## src/rtl/yutorina_pkg.sv

```systemverilog
// rtl/yutorina_pkg.sv - shared GPR/word types and constants for the operand stage
package yutorina_pkg;

   localparam int GPR_NUM    = 32;
   localparam int GPR_ADDR_W = $clog2(GPR_NUM);

   typedef logic [31:0]           WordDataBus;
   typedef logic [GPR_ADDR_W-1:0] GprAddrBus;

   localparam GprAddrBus GPR_ZERO = 5'd0;

endpackage

```

## src/rtl/yutorina_fwd_mux.sv

```systemverilog
// rtl/yutorina_fwd_mux.sv - single-operand bypass select, EX > MEM > WB > GPR
module yutorina_fwd_mux
   import yutorina_pkg::*;
#(
   parameter int DATA_W = $bits(WordDataBus),
   parameter int ADDR_W = $bits(GprAddrBus)
) (
   input  logic              i_use,
   input  logic [ADDR_W-1:0] i_rs,
   input  logic [DATA_W-1:0] i_gpr_data,
   input  logic [ADDR_W-1:0] i_ex_rd,
   input  logic              i_ex_we,
   input  logic              i_ex_is_load,
   input  logic [DATA_W-1:0] i_ex_result,
   input  logic [ADDR_W-1:0] i_mem_rd,
   input  logic              i_mem_we,
   input  logic [DATA_W-1:0] i_mem_result,
   input  logic [ADDR_W-1:0] i_wb_rd,
   input  logic              i_wb_we,
   input  logic [DATA_W-1:0] i_wb_data,
   output logic [DATA_W-1:0] o_operand,
   output logic              o_ex_hit
);

   logic w_is_zero;
   logic w_ex_hit;
   logic w_mem_hit;
   logic w_wb_hit;

   assign w_is_zero = (i_rs == ADDR_W'(GPR_ZERO));
   assign w_ex_hit  = i_use && i_ex_we  && (i_ex_rd  == i_rs) && !w_is_zero;
   assign w_mem_hit = i_use && i_mem_we && (i_mem_rd == i_rs) && !w_is_zero;
   assign w_wb_hit  = i_use && i_wb_we  && (i_wb_rd  == i_rs) && !w_is_zero;

   // A load in EX has no data yet; the top stalls, so EX is skipped here.
   always_comb begin
      o_operand = i_gpr_data;
      if (w_is_zero) begin
         o_operand = '0;
      end else if (w_ex_hit && !i_ex_is_load) begin
         o_operand = i_ex_result;
      end else if (w_mem_hit) begin
         o_operand = i_mem_result;
      end else if (w_wb_hit) begin
         o_operand = i_wb_data;
      end
   end

   assign o_ex_hit = w_ex_hit;

endmodule

```

## src/rtl/yutorina_operand_stage.sv

```systemverilog
// rtl/yutorina_operand_stage.sv - operand fetch with forwarding, load-use stall and ID/EX register
module yutorina_operand_stage
   import yutorina_pkg::*;
#(
   parameter int DATA_W = $bits(WordDataBus),
   parameter int ADDR_W = $bits(GprAddrBus)
) (
   input  logic              clk,
   input  logic              rst,
   input  logic              in_valid,
   output logic              in_ready,
   input  logic [ADDR_W-1:0] in_rs0,
   input  logic [ADDR_W-1:0] in_rs1,
   input  logic              in_use0,
   input  logic              in_use1,
   input  logic [ADDR_W-1:0] in_rd,
   input  logic              in_rd_we,
   input  logic              in_is_load,
   output logic [ADDR_W-1:0] gpr_addr0,
   output logic [ADDR_W-1:0] gpr_addr1,
   input  logic [DATA_W-1:0] gpr_data0,
   input  logic [DATA_W-1:0] gpr_data1,
   input  logic [ADDR_W-1:0] ex_rd,
   input  logic              ex_we,
   input  logic              ex_is_load,
   input  logic [DATA_W-1:0] ex_result,
   input  logic [ADDR_W-1:0] mem_rd,
   input  logic              mem_we,
   input  logic [DATA_W-1:0] mem_result,
   input  logic [ADDR_W-1:0] wb_rd,
   input  logic              wb_we,
   input  logic [DATA_W-1:0] wb_data,
   input  logic              flush,
   output logic              out_valid,
   input  logic              out_ready,
   output logic [DATA_W-1:0] out_op0,
   output logic [DATA_W-1:0] out_op1,
   output logic [ADDR_W-1:0] out_rd,
   output logic              out_rd_we,
   output logic              out_is_load
);

   logic [DATA_W-1:0] w_op0;
   logic [DATA_W-1:0] w_op1;
   logic              w_ex_hit0;
   logic              w_ex_hit1;
   logic              w_hazard;
   logic              w_adv;

   logic              r_out_valid;
   logic [DATA_W-1:0] r_out_op0;
   logic [DATA_W-1:0] r_out_op1;
   logic [ADDR_W-1:0] r_out_rd;
   logic              r_out_rd_we;
   logic              r_out_is_load;

   assign gpr_addr0 = in_rs0;
   assign gpr_addr1 = in_rs1;

   yutorina_fwd_mux #(.DATA_W(DATA_W), .ADDR_W(ADDR_W)) u_fwd0 (
      .i_use        (in_use0),
      .i_rs         (in_rs0),
      .i_gpr_data   (gpr_data0),
      .i_ex_rd      (ex_rd),
      .i_ex_we      (ex_we),
      .i_ex_is_load (ex_is_load),
      .i_ex_result  (ex_result),
      .i_mem_rd     (mem_rd),
      .i_mem_we     (mem_we),
      .i_mem_result (mem_result),
      .i_wb_rd      (wb_rd),
      .i_wb_we      (wb_we),
      .i_wb_data    (wb_data),
      .o_operand    (w_op0),
      .o_ex_hit     (w_ex_hit0)
   );

   yutorina_fwd_mux #(.DATA_W(DATA_W), .ADDR_W(ADDR_W)) u_fwd1 (
      .i_use        (in_use1),
      .i_rs         (in_rs1),
      .i_gpr_data   (gpr_data1),
      .i_ex_rd      (ex_rd),
      .i_ex_we      (ex_we),
      .i_ex_is_load (ex_is_load),
      .i_ex_result  (ex_result),
      .i_mem_rd     (mem_rd),
      .i_mem_we     (mem_we),
      .i_mem_result (mem_result),
      .i_wb_rd      (wb_rd),
      .i_wb_we      (wb_we),
      .i_wb_data    (wb_data),
      .o_operand    (w_op1),
      .o_ex_hit     (w_ex_hit1)
   );

   // Load data only exists once the load reaches MEM, so a consumer waits one cycle.
   assign w_hazard = in_valid && ex_is_load && (w_ex_hit0 || w_ex_hit1);
   assign w_adv    = !r_out_valid || out_ready;
   assign in_ready = w_adv && !w_hazard && !flush;

   always_ff @(posedge clk) begin
      if (rst) begin
         r_out_valid   <= 1'b0;
         r_out_op0     <= '0;
         r_out_op1     <= '0;
         r_out_rd      <= '0;
         r_out_rd_we   <= 1'b0;
         r_out_is_load <= 1'b0;
      end else if (flush) begin
         r_out_valid   <= 1'b0;
      end else if (w_adv) begin
         r_out_valid   <= in_valid && !w_hazard;
         r_out_op0     <= w_op0;
         r_out_op1     <= w_op1;
         r_out_rd      <= in_rd;
         r_out_rd_we   <= in_rd_we;
         r_out_is_load <= in_is_load;
      end
   end

   assign out_valid   = r_out_valid;
   assign out_op0     = r_out_op0;
   assign out_op1     = r_out_op1;
   assign out_rd      = r_out_rd;
   assign out_rd_we   = r_out_rd_we;
   assign out_is_load = r_out_is_load;

endmodule

```

## config.mk

```make
export PLATFORM = asap7
export DESIGN_NAME = yutorina_operand_stage
export DESIGN_NICKNAME = d
export VERILOG_FILES = /design/src/rtl/yutorina_pkg.sv /design/src/rtl/yutorina_fwd_mux.sv /design/src/rtl/yutorina_operand_stage.sv
export SDC_FILE = /design/constraint.sdc
export NUM_CORES = 1
export LEC_CHECK = 0
export BUFFER_PORTS_ARGS = -buffer_cell BUFx2_ASAP7_75t_R
export CORE_MARGIN = 1.2
export CORE_UTILIZATION = 51
export CORNER = BC
export DETAILED_ROUTE_END_ITERATION = 10
export GPL_TIMING_DRIVEN = 0
export PLACE_DENSITY = 0.84
export SLEW_MARGIN = 40
export SYNTH_ARGS = -nofsm -noshare
export SYNTH_HDL_FRONTEND = slang
export SYNTH_HIERARCHICAL = 1
export SYNTH_MINIMUM_KEEP_SIZE = 0
export SYNTH_SLANG_ARGS = --single-unit
```

## constraint.sdc

```tcl
# times in ps, capacitances in fF
create_clock -name clk -period 361 [get_ports clk]
set_input_delay 108.3 -clock clk [delete_from_list [all_inputs] [get_ports clk]]
set_output_delay 108.3 -clock clk [all_outputs]
set_load 10 [all_outputs]
```

==> results of run 1 <==
## cells by family after synthesis
group,count (synthesis),share of synthesized area
AO/OA/AOI/OAI,343,0.4849
XOR/XNOR,18,0.03190
buffers and inverters,180,0.1464
flip-flops,72,0.2320
AND/OR/NAND/NOR,100,0.1047
## sequential cells by signal, summed over array words and instances (netlist names)
name	flops
out_op0	32
out_op1	32
out_rd	5
out_is_load	1
out_rd_we	1
out_valid	1
## critical path, delay by kind of cell
family,cells,cell delay (ps)
buf+inv,2,28
simple gates,4,87
compound gates,1,27
## worst max-delay path by stage
stage	start	end	slack, ps	cells after the start
6_report	in_rs1[3]	in_ready	-1	7
3_3_place_gp	in_rs0[0]	in_ready	-45	8
5_1_grt	in_rs1[0]	in_ready	-3	7
2_1_floorplan	in_rs0[0]	in_ready	4	6
4_1_cts	in_rs1[1]	in_ready	-2	8
3_5_place_dp	in_rs0[0]	in_ready	-44	8
## layout make-up
class	count	area share
Multi-Input combinational cell	461	0.4690
Buffer	84	0.07316
Tap cell	96	0.02314
Inverter	94	0.03399
Clock buffer	15	0.02495
Clock inverter	1	0.0009642
Timing Repair Buffer	302	0.2013
Sequential cell	72	0.1736
## power groups by stage
stage	logic [uW]	registers [uW]	clock network (uW)
global placement	406	344	0
CTS	421	333	359
floorplan	293	343	0
finish	425	333	359
global route	436	334	369
detailed placement	408	344	0
## per-layer routing
layer / share of wire / track usage / up-vias
M4: 0.17 / 0.06713 / 170
M5: 0.068 / 0.06026 / 6
M6: 0 / 0 / 4
M2: 0.33 / 0.3015 / 4586
M3: 0.43 / 0.2559 / 842
M7: 0 / 0 / -
M1: - / - / 3241
## layout by cell type, fill, tap and decap left out, types with 6 or more instances in the layout
master                synthesis  layout
OA221x2_ASAP7_75t_R          64      64
BUFx2_ASAP7_75t_R            43     313
BUFx5_ASAP7_75t_R             6       6
BUFx4_ASAP7_75t_R             0       9
BUFx4f_ASAP7_75t_R            4       7
BUFx12f_ASAP7_75t_R           1      11
BUFx3_ASAP7_75t_R             2      21
AO21x1_ASAP7_75t_R           68      68
OR3x1_ASAP7_75t_R            70      70
XNOR2x2_ASAP7_75t_R          14      14
OA211x2_ASAP7_75t_R          72      72
INVx1_ASAP7_75t_R            94      94
OA21x2_ASAP7_75t_R          128     128
BUFx6f_ASAP7_75t_R           29      28
DFFHQNx1_ASAP7_75t_R         72      72
## stage by stage
step | TNS (ps) | instances | area [um^2]
2_1_floorplan | 0 | 713 | 90.63
3_3_place_gp | -577.4 | 1093 | 114.1
3_5_place_dp | -573.9 | 1093 | 114.1
4_1_cts | -2.190 | 1118 | 120.4
5_1_grt | -2.636 | 1125 | 121.0
6_report | -1.384 | 1125 | 121.0
## repair_timing
action                                  CTS  global route
endpoints found under the setup margin    1             1
gates resized for setup                  47             3
setup buffers                             9             9
pin swaps                                 9            12
==> run_results.csv, run 1 <==
group,metric,value,unit
layout,multi_input_comb_area,56.73,um^2
sta,finalClockSkew,3.374,ps
clock_network,number_of_levels_in_the_clock_h_tree,3,
worst_setup_path,worst-endpoint-arrival,254,ps
sta,achievable-frequency,2.760,GHz
route,wl_m2,974,um
worst_setup_path,worstRegToRegCells,5,
layout,final_nets,1227,
route,vias_per_cell,7.866,
yosys,mappedNetlistArea,90.50,um^2
route,wire_per_inst,2.631,um
worst_setup_path,max_fo_critical_path,5,
layout,num_antenna_cells,0,
power,switching_power,353.8,uW
sta,finalCriticalPeriod,362.4,ps
grt,overall_overflow_remaining_after_global_route,0,
outcome,failed_checks,"negative setup slack",
floorplan,boundaryPins,286,
route,drt_first_pass_iters,4,
route,routed-via-count,8849,
route,m3RoutedLength,1.279,mm
yosys,cell_with_the_most_instances_after_synthesis,"OA21x2_ASAP7_75t_R",
clock_network,cts_root_buf,"BUFx4_ASAP7_75t_R",
sta,setup-violations-final,1,
layout,nFillCells,918,
clock_network,cts_hold_buf,0,
power,clkPwrFrac,0.321,
yosys,yosys.area.top_type_share,0.2320,
yosys,dominantRegCellSynth,"DFFHQNx1_ASAP7_75t_R",
sta,timing.final.ws_setup,-1.384,ps
clock_network,cts.reportedPaths.clkPinSlew,21,ps
yosys,yosys-top-cells-count,"OA21x2_ASAP7_75t_R, INVx1_ASAP7_75t_R, DFFHQNx1_ASAP7_75t_R, OA211x2_ASAP7_75t_R, OR3x1_ASAP7_75t_R",
sta,period_share,1.004,
route,drc,0,
grt,grt_first_pass_wirelength,4.301,mm
min_path,min_path_cells,2,
place,dp_slack,-44.17,ps
clock_network,max-clock-path-buffers,2,
yosys,synth-async-reset-ratio,0,
clock_network,number_of_buffers_added_by_the_clock_tree_synthesis_step,9,
power,design_power_total,1116,uW
power,power.combinational.fraction,0.380,
worst_setup_path,rr_startpoint,"out_valid$_SDFFE_PP0P_",
yosys,synth_seq_area_share,0.2320,
yosys,avgSynthCellArea,0.1269,um^2
yosys,netlist.top_cell.by_area,"DFFHQNx1_ASAP7_75t_R",
route,wl_m4,503,um
floorplan,initial_utilization,0.5278,
power,maximum_vdd_ir_drop,3.321,mV
worst_setup_path,timing.reg2reg.setup_slack,201,ps
worst_setup_path,critPathLaunchType,"input port",
route,route.final.wire_length,2.960,mm
floorplan,fp.coreArea,171.5,um^2
layout,final_core_util,0.7055,
place,dp.final_hpwl,2.324,mm
sta,timing.final.hold_violations,0,
worst_setup_path,crit_chain,"BUFx12f > OR5x1 > AND5x2 > AND4x2 > OA211x2 > NOR3x2 > BUFx6f",
sta,maxSlewHeadroom,0.8418,
yosys,syn_nets,916,
place,gp_congestion,0.6125,
sta,finalMaxSlewViolations,0,
yosys,synth.top_cells.by_area,"DFFHQNx1_ASAP7_75t_R, OA221x2_ASAP7_75t_R, OA21x2_ASAP7_75t_R",
layout,post_route_cells_drive_above_1_share,0.6803,
place,numPortBuffers,284,
route,dr.first_iter.drc_count,150,
power,cell_internal_pwr,762.6,uW
clock_network,clock_insertion_delay_at_the_later_pin_of_the_skew_report,48,ps
route,antenna_left,0,
sta,unrepaired_setup_endpoints_after_global_routing,"yes",
grt,via_count_of_the_first_global_routing_pass,8021,
power,power.switching_fraction,0.3169,
grt,pin_count_of_the_biggest_net_entering_global_routing,14,
yosys,synthCells,713,
clock_network,cts_tree,"built",
clock_network,clock-sinks,72,
power,leakage,0.08009,uW
worst_setup_path,timing.critical_path.slowest_stage_cell,"OR5x1_ASAP7_75t_R",
grt,grtUsageTotal,0.1391,
floorplan,fp.dieW,15.72,um
floorplan,die-area,247.1,um^2
min_path,timing.hold.worst_endpoint,"out_op0[17]$_SDFFE_PP0P_",
yosys,number_of_synthesized_register_bits,72,
yosys,synthesis.yosys.warnings,34,
worst_setup_path,worstSetupEndpointType,"output port",
worst_setup_path,critical_path.reg2reg.endpoint,"out_op1[17]$_SDFFE_PP0P_",
power,total_power_divided_by_cell_area,9229,nW/um^2
min_path,hold_path_class,"register to register",
worst_setup_path,worst-endpoint-required,253,ps
sta,timing_worst_slew_pin_value,50.61,ps
floorplan,num_rows,48,
sta,hold_slack,48.98,ps
job,max-cap-violations,0,
worst_setup_path,cp_slowest_stage_delay,37,ps
outcome,run_status,"finished, violations left",
power,power.share.sequential,0.298,
worst_setup_path,crit_type,"input port to output port",
layout,final-seq-area,21.00,um^2
yosys,yosysUniqueCellTypes,33,
layout,syn_to_final_growth,33.67,%
floorplan,die_height,15.72,um
min_path,worstHoldStart,"out_op0[17]$_SDFFE_PP0P_",
(Power assumes the default switching activity.)
==> run 2, diff against run 1 <==
Settings changed: CORE_UTILIZATION 51 to 49, SYNTH_HIERARCHICAL 1 to not set, SYNTH_MINIMUM_KEEP_SIZE 0 to not set.
==> run 2 against run 1 <==
Against the previous run: the run now ends clean; global-route usage up 0.47 points; sequential cell count unchanged; combinational power down 22%; largest cell class unchanged.
==> run_results.csv, run 2 <==
group,metric,value,unit
outcome,run_status,"finished clean",
floorplan,fp.coreArea,151.6,um^2
sta,finalMaxSlewViolations,0,
min_path,hold_path_class,"register to register",
sta,timing.final.ws_setup,4.404,ps
power,leakage,0.06957,uW
yosys,yosysUniqueCellTypes,31,
yosys,number_of_synthesized_register_bits,72,
clock_network,cts_tree,"built",
place,numPortBuffers,284,
yosys,mappedNetlistArea,76.76,um^2
worst_setup_path,critPathLaunchType,"input port",
worst_setup_path,max_fo_critical_path,5,
yosys,yosys-top-cells-count,"INVx1_ASAP7_75t_R, AO21x1_ASAP7_75t_R, DFFHQNx1_ASAP7_75t_R",
layout,commonest_non_fill_non_tap_cell_in_the_layout,"BUFx2_ASAP7_75t_R",
yosys,cell_with_the_most_instances_after_synthesis,"INVx1_ASAP7_75t_R",
worst_setup_path,timing.reg2reg.setup_slack,134,ps
clock_network,clock-sinks,72,
job,max-cap-violations,0,
yosys,netlist.top_cell.by_area,"DFFHQNx1_ASAP7_75t_R",
clock_network,cts_root_buf,"BUFx4_ASAP7_75t_R",
min_path,min_path_cells,2,
clock_network,max-clock-path-buffers,2,
route,drc,0,
layout,syn_to_final_growth,35.23,%
sta,achievable-frequency,2.804,GHz
floorplan,boundaryPins,286,
grt,grt_first_pass_wirelength,3.985,mm
grt,via_count_of_the_first_global_routing_pass,7390,
yosys,synth.top_cells.by_area,"DFFHQNx1_ASAP7_75t_R, AO21x1_ASAP7_75t_R, OA21x2_ASAP7_75t_R",
route,vias_per_cell,7.523,
floorplan,die_height,14.92,um
clock_network,clock_insertion_delay_at_the_later_pin_of_the_skew_report,48,ps
power,maximum_vdd_ir_drop,2.810,mV
sta,hold_slack,51.52,ps
worst_setup_path,worstSetupEndpointType,"output port",
route,wire_per_inst,2.611,um
yosys,dominantRegCellSynth,"DFFHQNx1_ASAP7_75t_R",
floorplan,die-area,222.5,um^2
layout,final_core_util,0.6849,
worst_setup_path,critical_path.reg2reg.endpoint,"out_op0[15]$_SDFFE_PP0P_",
sta,timing.final.hold_violations,0,
yosys,synthCells,653,
route,dr.first_iter.drc_count,197,
worst_setup_path,worst-endpoint-arrival,248,ps
layout,final_cell_mix,"BUFx2_ASAP7_75t_R, INVx1_ASAP7_75t_R, AO21x1_ASAP7_75t_R, DFFHQNx1_ASAP7_75t_R, OA21x2_ASAP7_75t_R",
worst_setup_path,rr_startpoint,"out_valid$_SDFFE_PP0P_",
yosys,syn_nets,856,
layout,final_nets,1160,
worst_setup_path,crit_type,"input port to output port",
yosys,avgSynthCellArea,0.1176,um^2
sta,finalClockSkew,3.036,ps
clock_network,cts.reportedPaths.clkPinSlew,17,ps
floorplan,initial_utilization,0.5065,
layout,fin_area,103.8,um^2
floorplan,num_rows,45,
yosys,synth-async-reset-ratio,0,
yosys,yosys.area.top_type_share,0.2735,
clock_network,number_of_buffers_added_by_the_clock_tree_synthesis_step,9,
grt,overall_overflow_remaining_after_global_route,0,
sta,setup-violations-final,0,
place,area_post_placement,100.1,um^2
layout,post_route_cells_drive_above_1_share,0.5873,
place,dp_slack,-27.28,ps
yosys,synthesis.yosys.warnings,1,
clock_network,number_of_levels_in_the_clock_h_tree,3,
grt,pin_count_of_the_biggest_net_entering_global_routing,12,
min_path,worstHoldStart,"out_rd_we$_SDFFE_PP0P_",
route,route.final.wire_length,2.747,mm
min_path,timing.hold.worst_endpoint,"out_rd_we$_SDFFE_PP0P_",
place,gp_congestion,0.6137,
route,drt_first_pass_iters,4,
place,numPlacedInstances,1027,
place,dp.final_hpwl,2.141,mm
layout,num_antenna_cells,0,
sta,unrepaired_setup_endpoints_after_global_routing,"yes",
layout,instances_no_fill,1052,
sta,maxSlewHeadroom,0.8057,
sta,period_share,0.9878,
route,antenna_left,0,
worst_setup_path,worst-endpoint-required,253,ps
floorplan,fp.dieW,14.92,um
worst_setup_path,worstRegToRegCells,6,
grt,grtUsageTotal,0.1438,
sta,finalCriticalPeriod,356.6,ps
route,routed-via-count,7914,
power,total_power_divided_by_cell_area,8888,nW/um^2
sta,timing_worst_slew_pin_value,62.17,ps
yosys,synth_seq_area_share,0.2735,
run 2: changes by cell type after synthesis, moves of 14 or more:
cell                 previous run  this run
AO22x1_ASAP7_75t_R              2        32
AND2x2_ASAP7_75t_R              0        32
OR2x2_ASAP7_75t_R               1        27
AO21x1_ASAP7_75t_R             68        82
OA21x2_ASAP7_75t_R            128        65
OA211x2_ASAP7_75t_R            72        40
BUFx6f_ASAP7_75t_R             29         3
OR3x1_ASAP7_75t_R              70        10
AO221x1_ASAP7_75t_R             0        43
OA221x2_ASAP7_75t_R            64         0
AND3x1_ASAP7_75t_R              0        43
run 2: worst max-delay path by stage:
stage | start | endpoint | depth (start not counted)
finish | in_rs1[0] | in_ready | 8
detailed placement | in_rs1[4] | in_ready | 8
CTS | in_rs1[0] | in_ready | 8
global route | in_rs1[0] | in_ready | 8
floorplan | in_rs1[4] | in_ready | 6
global placement | in_rs1[4] | in_ready | 8
run 2: metrics by stage:
step / setup TNS (ps) / power [uW]
2_1_floorplan: 0 / 561.0
3_3_place_gp: -27.50 / 663.0
3_5_place_dp: -27.28 / 664.3
4_1_cts: 0 / 917.8
5_1_grt: -0.7364 / 941.8
6_report: 0 / 922.6
run 2: where the power goes:
part	total (uW)	internal, uW	switching (uW)
sequential	331	325	5.94
clock	261	150	111
combinational	331	151	179
total	923	627	296
run 2: logic make-up after synthesis:
group / share of synthesized area
AOI/OAI and AO/OA: 0.3968
buffers and inverters: 0.1100
and+or+nand+nor: 0.1675
DFF: 0.2735
xor gates and xnor gates: 0.05223
run 2: layer usage:
layer  wire length, um  track usage  vias up
M1                   -            -     2952
M2                 895       0.2992     4008
M3                1199       0.2674      784
M4                 445      0.06886      170
M5                 206      0.07156        0
M6                   0            0        0
M7                   0            0        -
run 2: what timing repair did:
item / in CTS / in global routing
pin swaps: 6 / 7
hold buffers: 0 / 0
resized for setup: 11 / 13
endpoints found under the setup margin: 1 / 1
setup buffers: 3 / 7
run 2: area by class of cell:
cell class | count | area (um^2)
Tap cell | 90 | 2.624
Timing Repair Buffer | 294 | 22.25
Clock buffer | 16 | 2.158
Multi-Input combinational cell | 436 | 47.33
Buffer | 60 | 4.768
Inverter | 84 | 3.689
Sequential cell | 72 | 21.00
Fill cell | 910 | 47.75
run 2: critical path: stages:
cell	delay, ps
BUFx12f_ASAP7_75t_R	10
OR5x1_ASAP7_75t_R	38
NAND2x1_ASAP7_75t_R	14
OR5x1_ASAP7_75t_R	18
INVx1_ASAP7_75t_R	8
OA21x2_ASAP7_75t_R	19
AOI21x1_ASAP7_75t_R	10
BUFx6f_ASAP7_75t_R	19
==> run 3, diff against run 2 <==
Settings changed: CORE_ASPECT_RATIO set to 1.5, CORE_UTILIZATION 49 to 53, PLACE_DENSITY 0.84 to 0.9.
Clock period 361 ps to 440 ps, I/O delays scaled along.
==> run 3 against run 2 <==
Against the previous run: cell count rose by 0.86%; largest cell class unchanged; sequential power fell by 18%; routed wire length fell by 0.69%; total power fell by 18%; combinational power fell by 19%.
==> run_results.csv, run 3 (synthesized netlist as in run 2, its figures left out) <==
group,metric,value,unit
outcome,run_status,"finished clean",
sta,period_share,0.9890,
floorplan,fp.coreArea,142.5,um^2
floorplan,fp.dieW,12.23,um
route,drc,0,
worst_setup_path,critPathLaunchType,"input port",
layout,syn_to_final_growth,34.06,%
sta,achievable-frequency,2.298,GHz
worst_setup_path,worstRegToRegCells,6,
route,dr.first_iter.drc_count,223,
grt,grt_first_pass_wirelength,3.991,mm
power,total_power_divided_by_cell_area,7376,nW/um^2
layout,commonest_non_fill_non_tap_cell_in_the_layout,"BUFx2_ASAP7_75t_R",
route,routed-via-count,7941,
worst_setup_path,crit_chain,"BUFx2 > OR5x1 > NAND2x2 > OR5x1 > INVx1 > OA21x2 > AOI21x1 > BUFx2",
place,area_post_placement,100.6,um^2
layout,num_antenna_cells,0,
worst_setup_path,worst-endpoint-arrival,303,ps
grt,grtUsagem4,0.05800,
sta,timing_worst_slew_pin_value,58.09,ps
floorplan,initial_utilization,0.5387,
clock_network,number_of_buffers_added_by_the_clock_tree_synthesis_step,9,
sta,finalMaxSlewViolations,0,
sta,setup-violations-final,0,
job,max-cap-violations,0,
sta,hold_slack,51.36,ps
worst_setup_path,critPathTopFamily,"simple AND/OR/NAND/NOR gates",
min_path,min_path_cells,2,
power,maximum_vdd_ir_drop,4.231,mV
route,vias_per_cell,7.484,
sta,maxSlewHeadroom,0.8185,
route,wire_per_inst,2.571,um
layout,final_cell_mix,"BUFx2_ASAP7_75t_R, INVx1_ASAP7_75t_R, AO21x1_ASAP7_75t_R, DFFHQNx1_ASAP7_75t_R, OA21x2_ASAP7_75t_R",
clock_network,clock-sinks,72,
sta,finalCriticalPeriod,435.1,ps
min_path,hold_path_class,"register to register",
route,route.final.wire_length,2.728,mm
route,antenna_left,0,
worst_setup_path,worst-endpoint-required,308,ps
worst_setup_path,worstSetupPathDepth,8,
clock_network,cts_hold_buf,0,
power,power.combinational.fraction,0.353,
route,drt_first_pass_iters,6,
floorplan,num_rows,54,
grt,grt-busiest-layer,"M3",
place,numPortBuffers,284,
power,power.share.sequential,0.357,
layout,fin_area,102.9,um^2
clock_network,cts.reportedPaths.clkPinSlew,18,ps
clock_network,clock_insertion_delay_at_the_later_pin_of_the_skew_report,48,ps
floorplan,die_height,17.14,um
clock_network,number_of_levels_in_the_clock_h_tree,3,
sta,timing.final.hold_violations,0,
grt,globalRoutem2Util,0.2814,
layout,final_nets,1151,
clock_network,cts_tree,"built",
clock_network,max-clock-path-buffers,2,
floorplan,die-area,209.5,um^2
power,power.switching_fraction,0.3352,
clock_network,cts_root_buf,"BUFx4_ASAP7_75t_R",
worst_setup_path,crit_type,"input port to output port",
worst_setup_path,max_fo_critical_path,5,
grt,via_count_of_the_first_global_routing_pass,7568,
layout,post_route_cells_drive_above_1_share,0.5834,
power,clkPwrFrac,0.290,
power,switching_power,254.4,uW
power,leakage,0.06795,uW
grt,pin_count_of_the_biggest_net_entering_global_routing,14,
worst_setup_path,worstSetupEndpointType,"output port",
grt,overall_overflow_remaining_after_global_route,0,
worst_setup_path,cp_slowest_stage_delay,45,ps
grt,grtUsageTotal,0.1518,
worst_setup_path,timing.critical_path.slowest_stage_cell,"OR5x1_ASAP7_75t_R",
sta,finalClockSkew,3.849,ps
power,cell_internal_pwr,504.6,uW
worst_setup_path,critical_path.n_buffers_inverters,3,
floorplan,boundaryPins,286,
place,gp_congestion,0.6085,
grt,groute.layer.m3.usage,0.3194,
place,dp.final_hpwl,2.214,mm
-- run 3: cell types whose count changed in the layout (fill, tap and decap cells not counted), sizes merged --
| cell | previous run | this run |
|---|---|---|
| BUF | 370 | 357 |
| INV | 84 | 88 |
-- run 3: layout make-up --
class,instances,area (um^2)
timing repair buffer,284,20.70
sequential,72,21.00
clock buffer,12,1.866
fill,820,39.60
clock inverter,4,0.3645
multi-input combinational,436,47.39
buffer,61,4.768
inverter,84,3.674
tap,108,3.149
-- run 3: worst paths after layout --
check	startpoint	to	slack, ps
worst max-delay path	in_rs1[4]	in_ready	5
worst min-delay path	out_rd_we$_SDFFE_PP0P_	out_rd_we$_SDFFE_PP0P_	51
worst max register to register	out_valid$_SDFFE_PP0P_	out_op1[3]$_SDFFE_PP0P_	216
worst min register to register	out_rd_we$_SDFFE_PP0P_	out_rd_we$_SDFFE_PP0P_	51
-- run 3: repair_timing --
action,in CTS,in global routing
endpoints found under the setup margin,0,1
setup buffers,0,0
gates resized for setup,0,1
-- run 3: power groups by stage --
| stage | clock network [uW] | logic (uW) | registers, uW |
|---|---|---|---|
| CTS | 220 | 267 | 271 |
| detailed placement | 0 | 266 | 280 |
| global route | 229 | 275 | 271 |
| global placement | 0 | 264 | 280 |
| floorplan | 0 | 181 | 280 |
| finish | 220 | 268 | 271 |
-- run 3: per-layer routing --
metal	wire [um]	part of all wire	vias to the layer above
M4	402	0.15	207
M5	232	0.085	2
M1	-	-	2934
M7	0	0	-
M3	1315	0.48	813
M6	0	0	0
M2	778	0.29	3985
-- run 3: tightest hold or removal path, delay by kind of cell, from the launching register on --
family                 cells  cell delay, ps
AOI/OAI and AO/OA          1              21
buffers and inverters      1               7
DFF                        1              36
-- run 3: metrics by stage --
| step | utilization | power (uW) | setup TNS, ps | instances | worst slack [ps] |
|---|---|---|---|---|---|
| after CTS | 0.7217 | 757.7 | 0 | 1061 | 2.681 |
| after detailed placement | 0.7061 | 546.3 | 0 | 1045 | 2.336 |
| after floorplan | - | 460.3 | 0 | 653 | 39.43 |
| after global routing | 0.7221 | 775.3 | -0.3725 | 1061 | -0.3725 |
| after global placement | 0.7061 | 544.3 | 0 | 1045 | 3.324 |
| final | 0.7221 | 759.1 | 0 | 1061 | 4.852 |
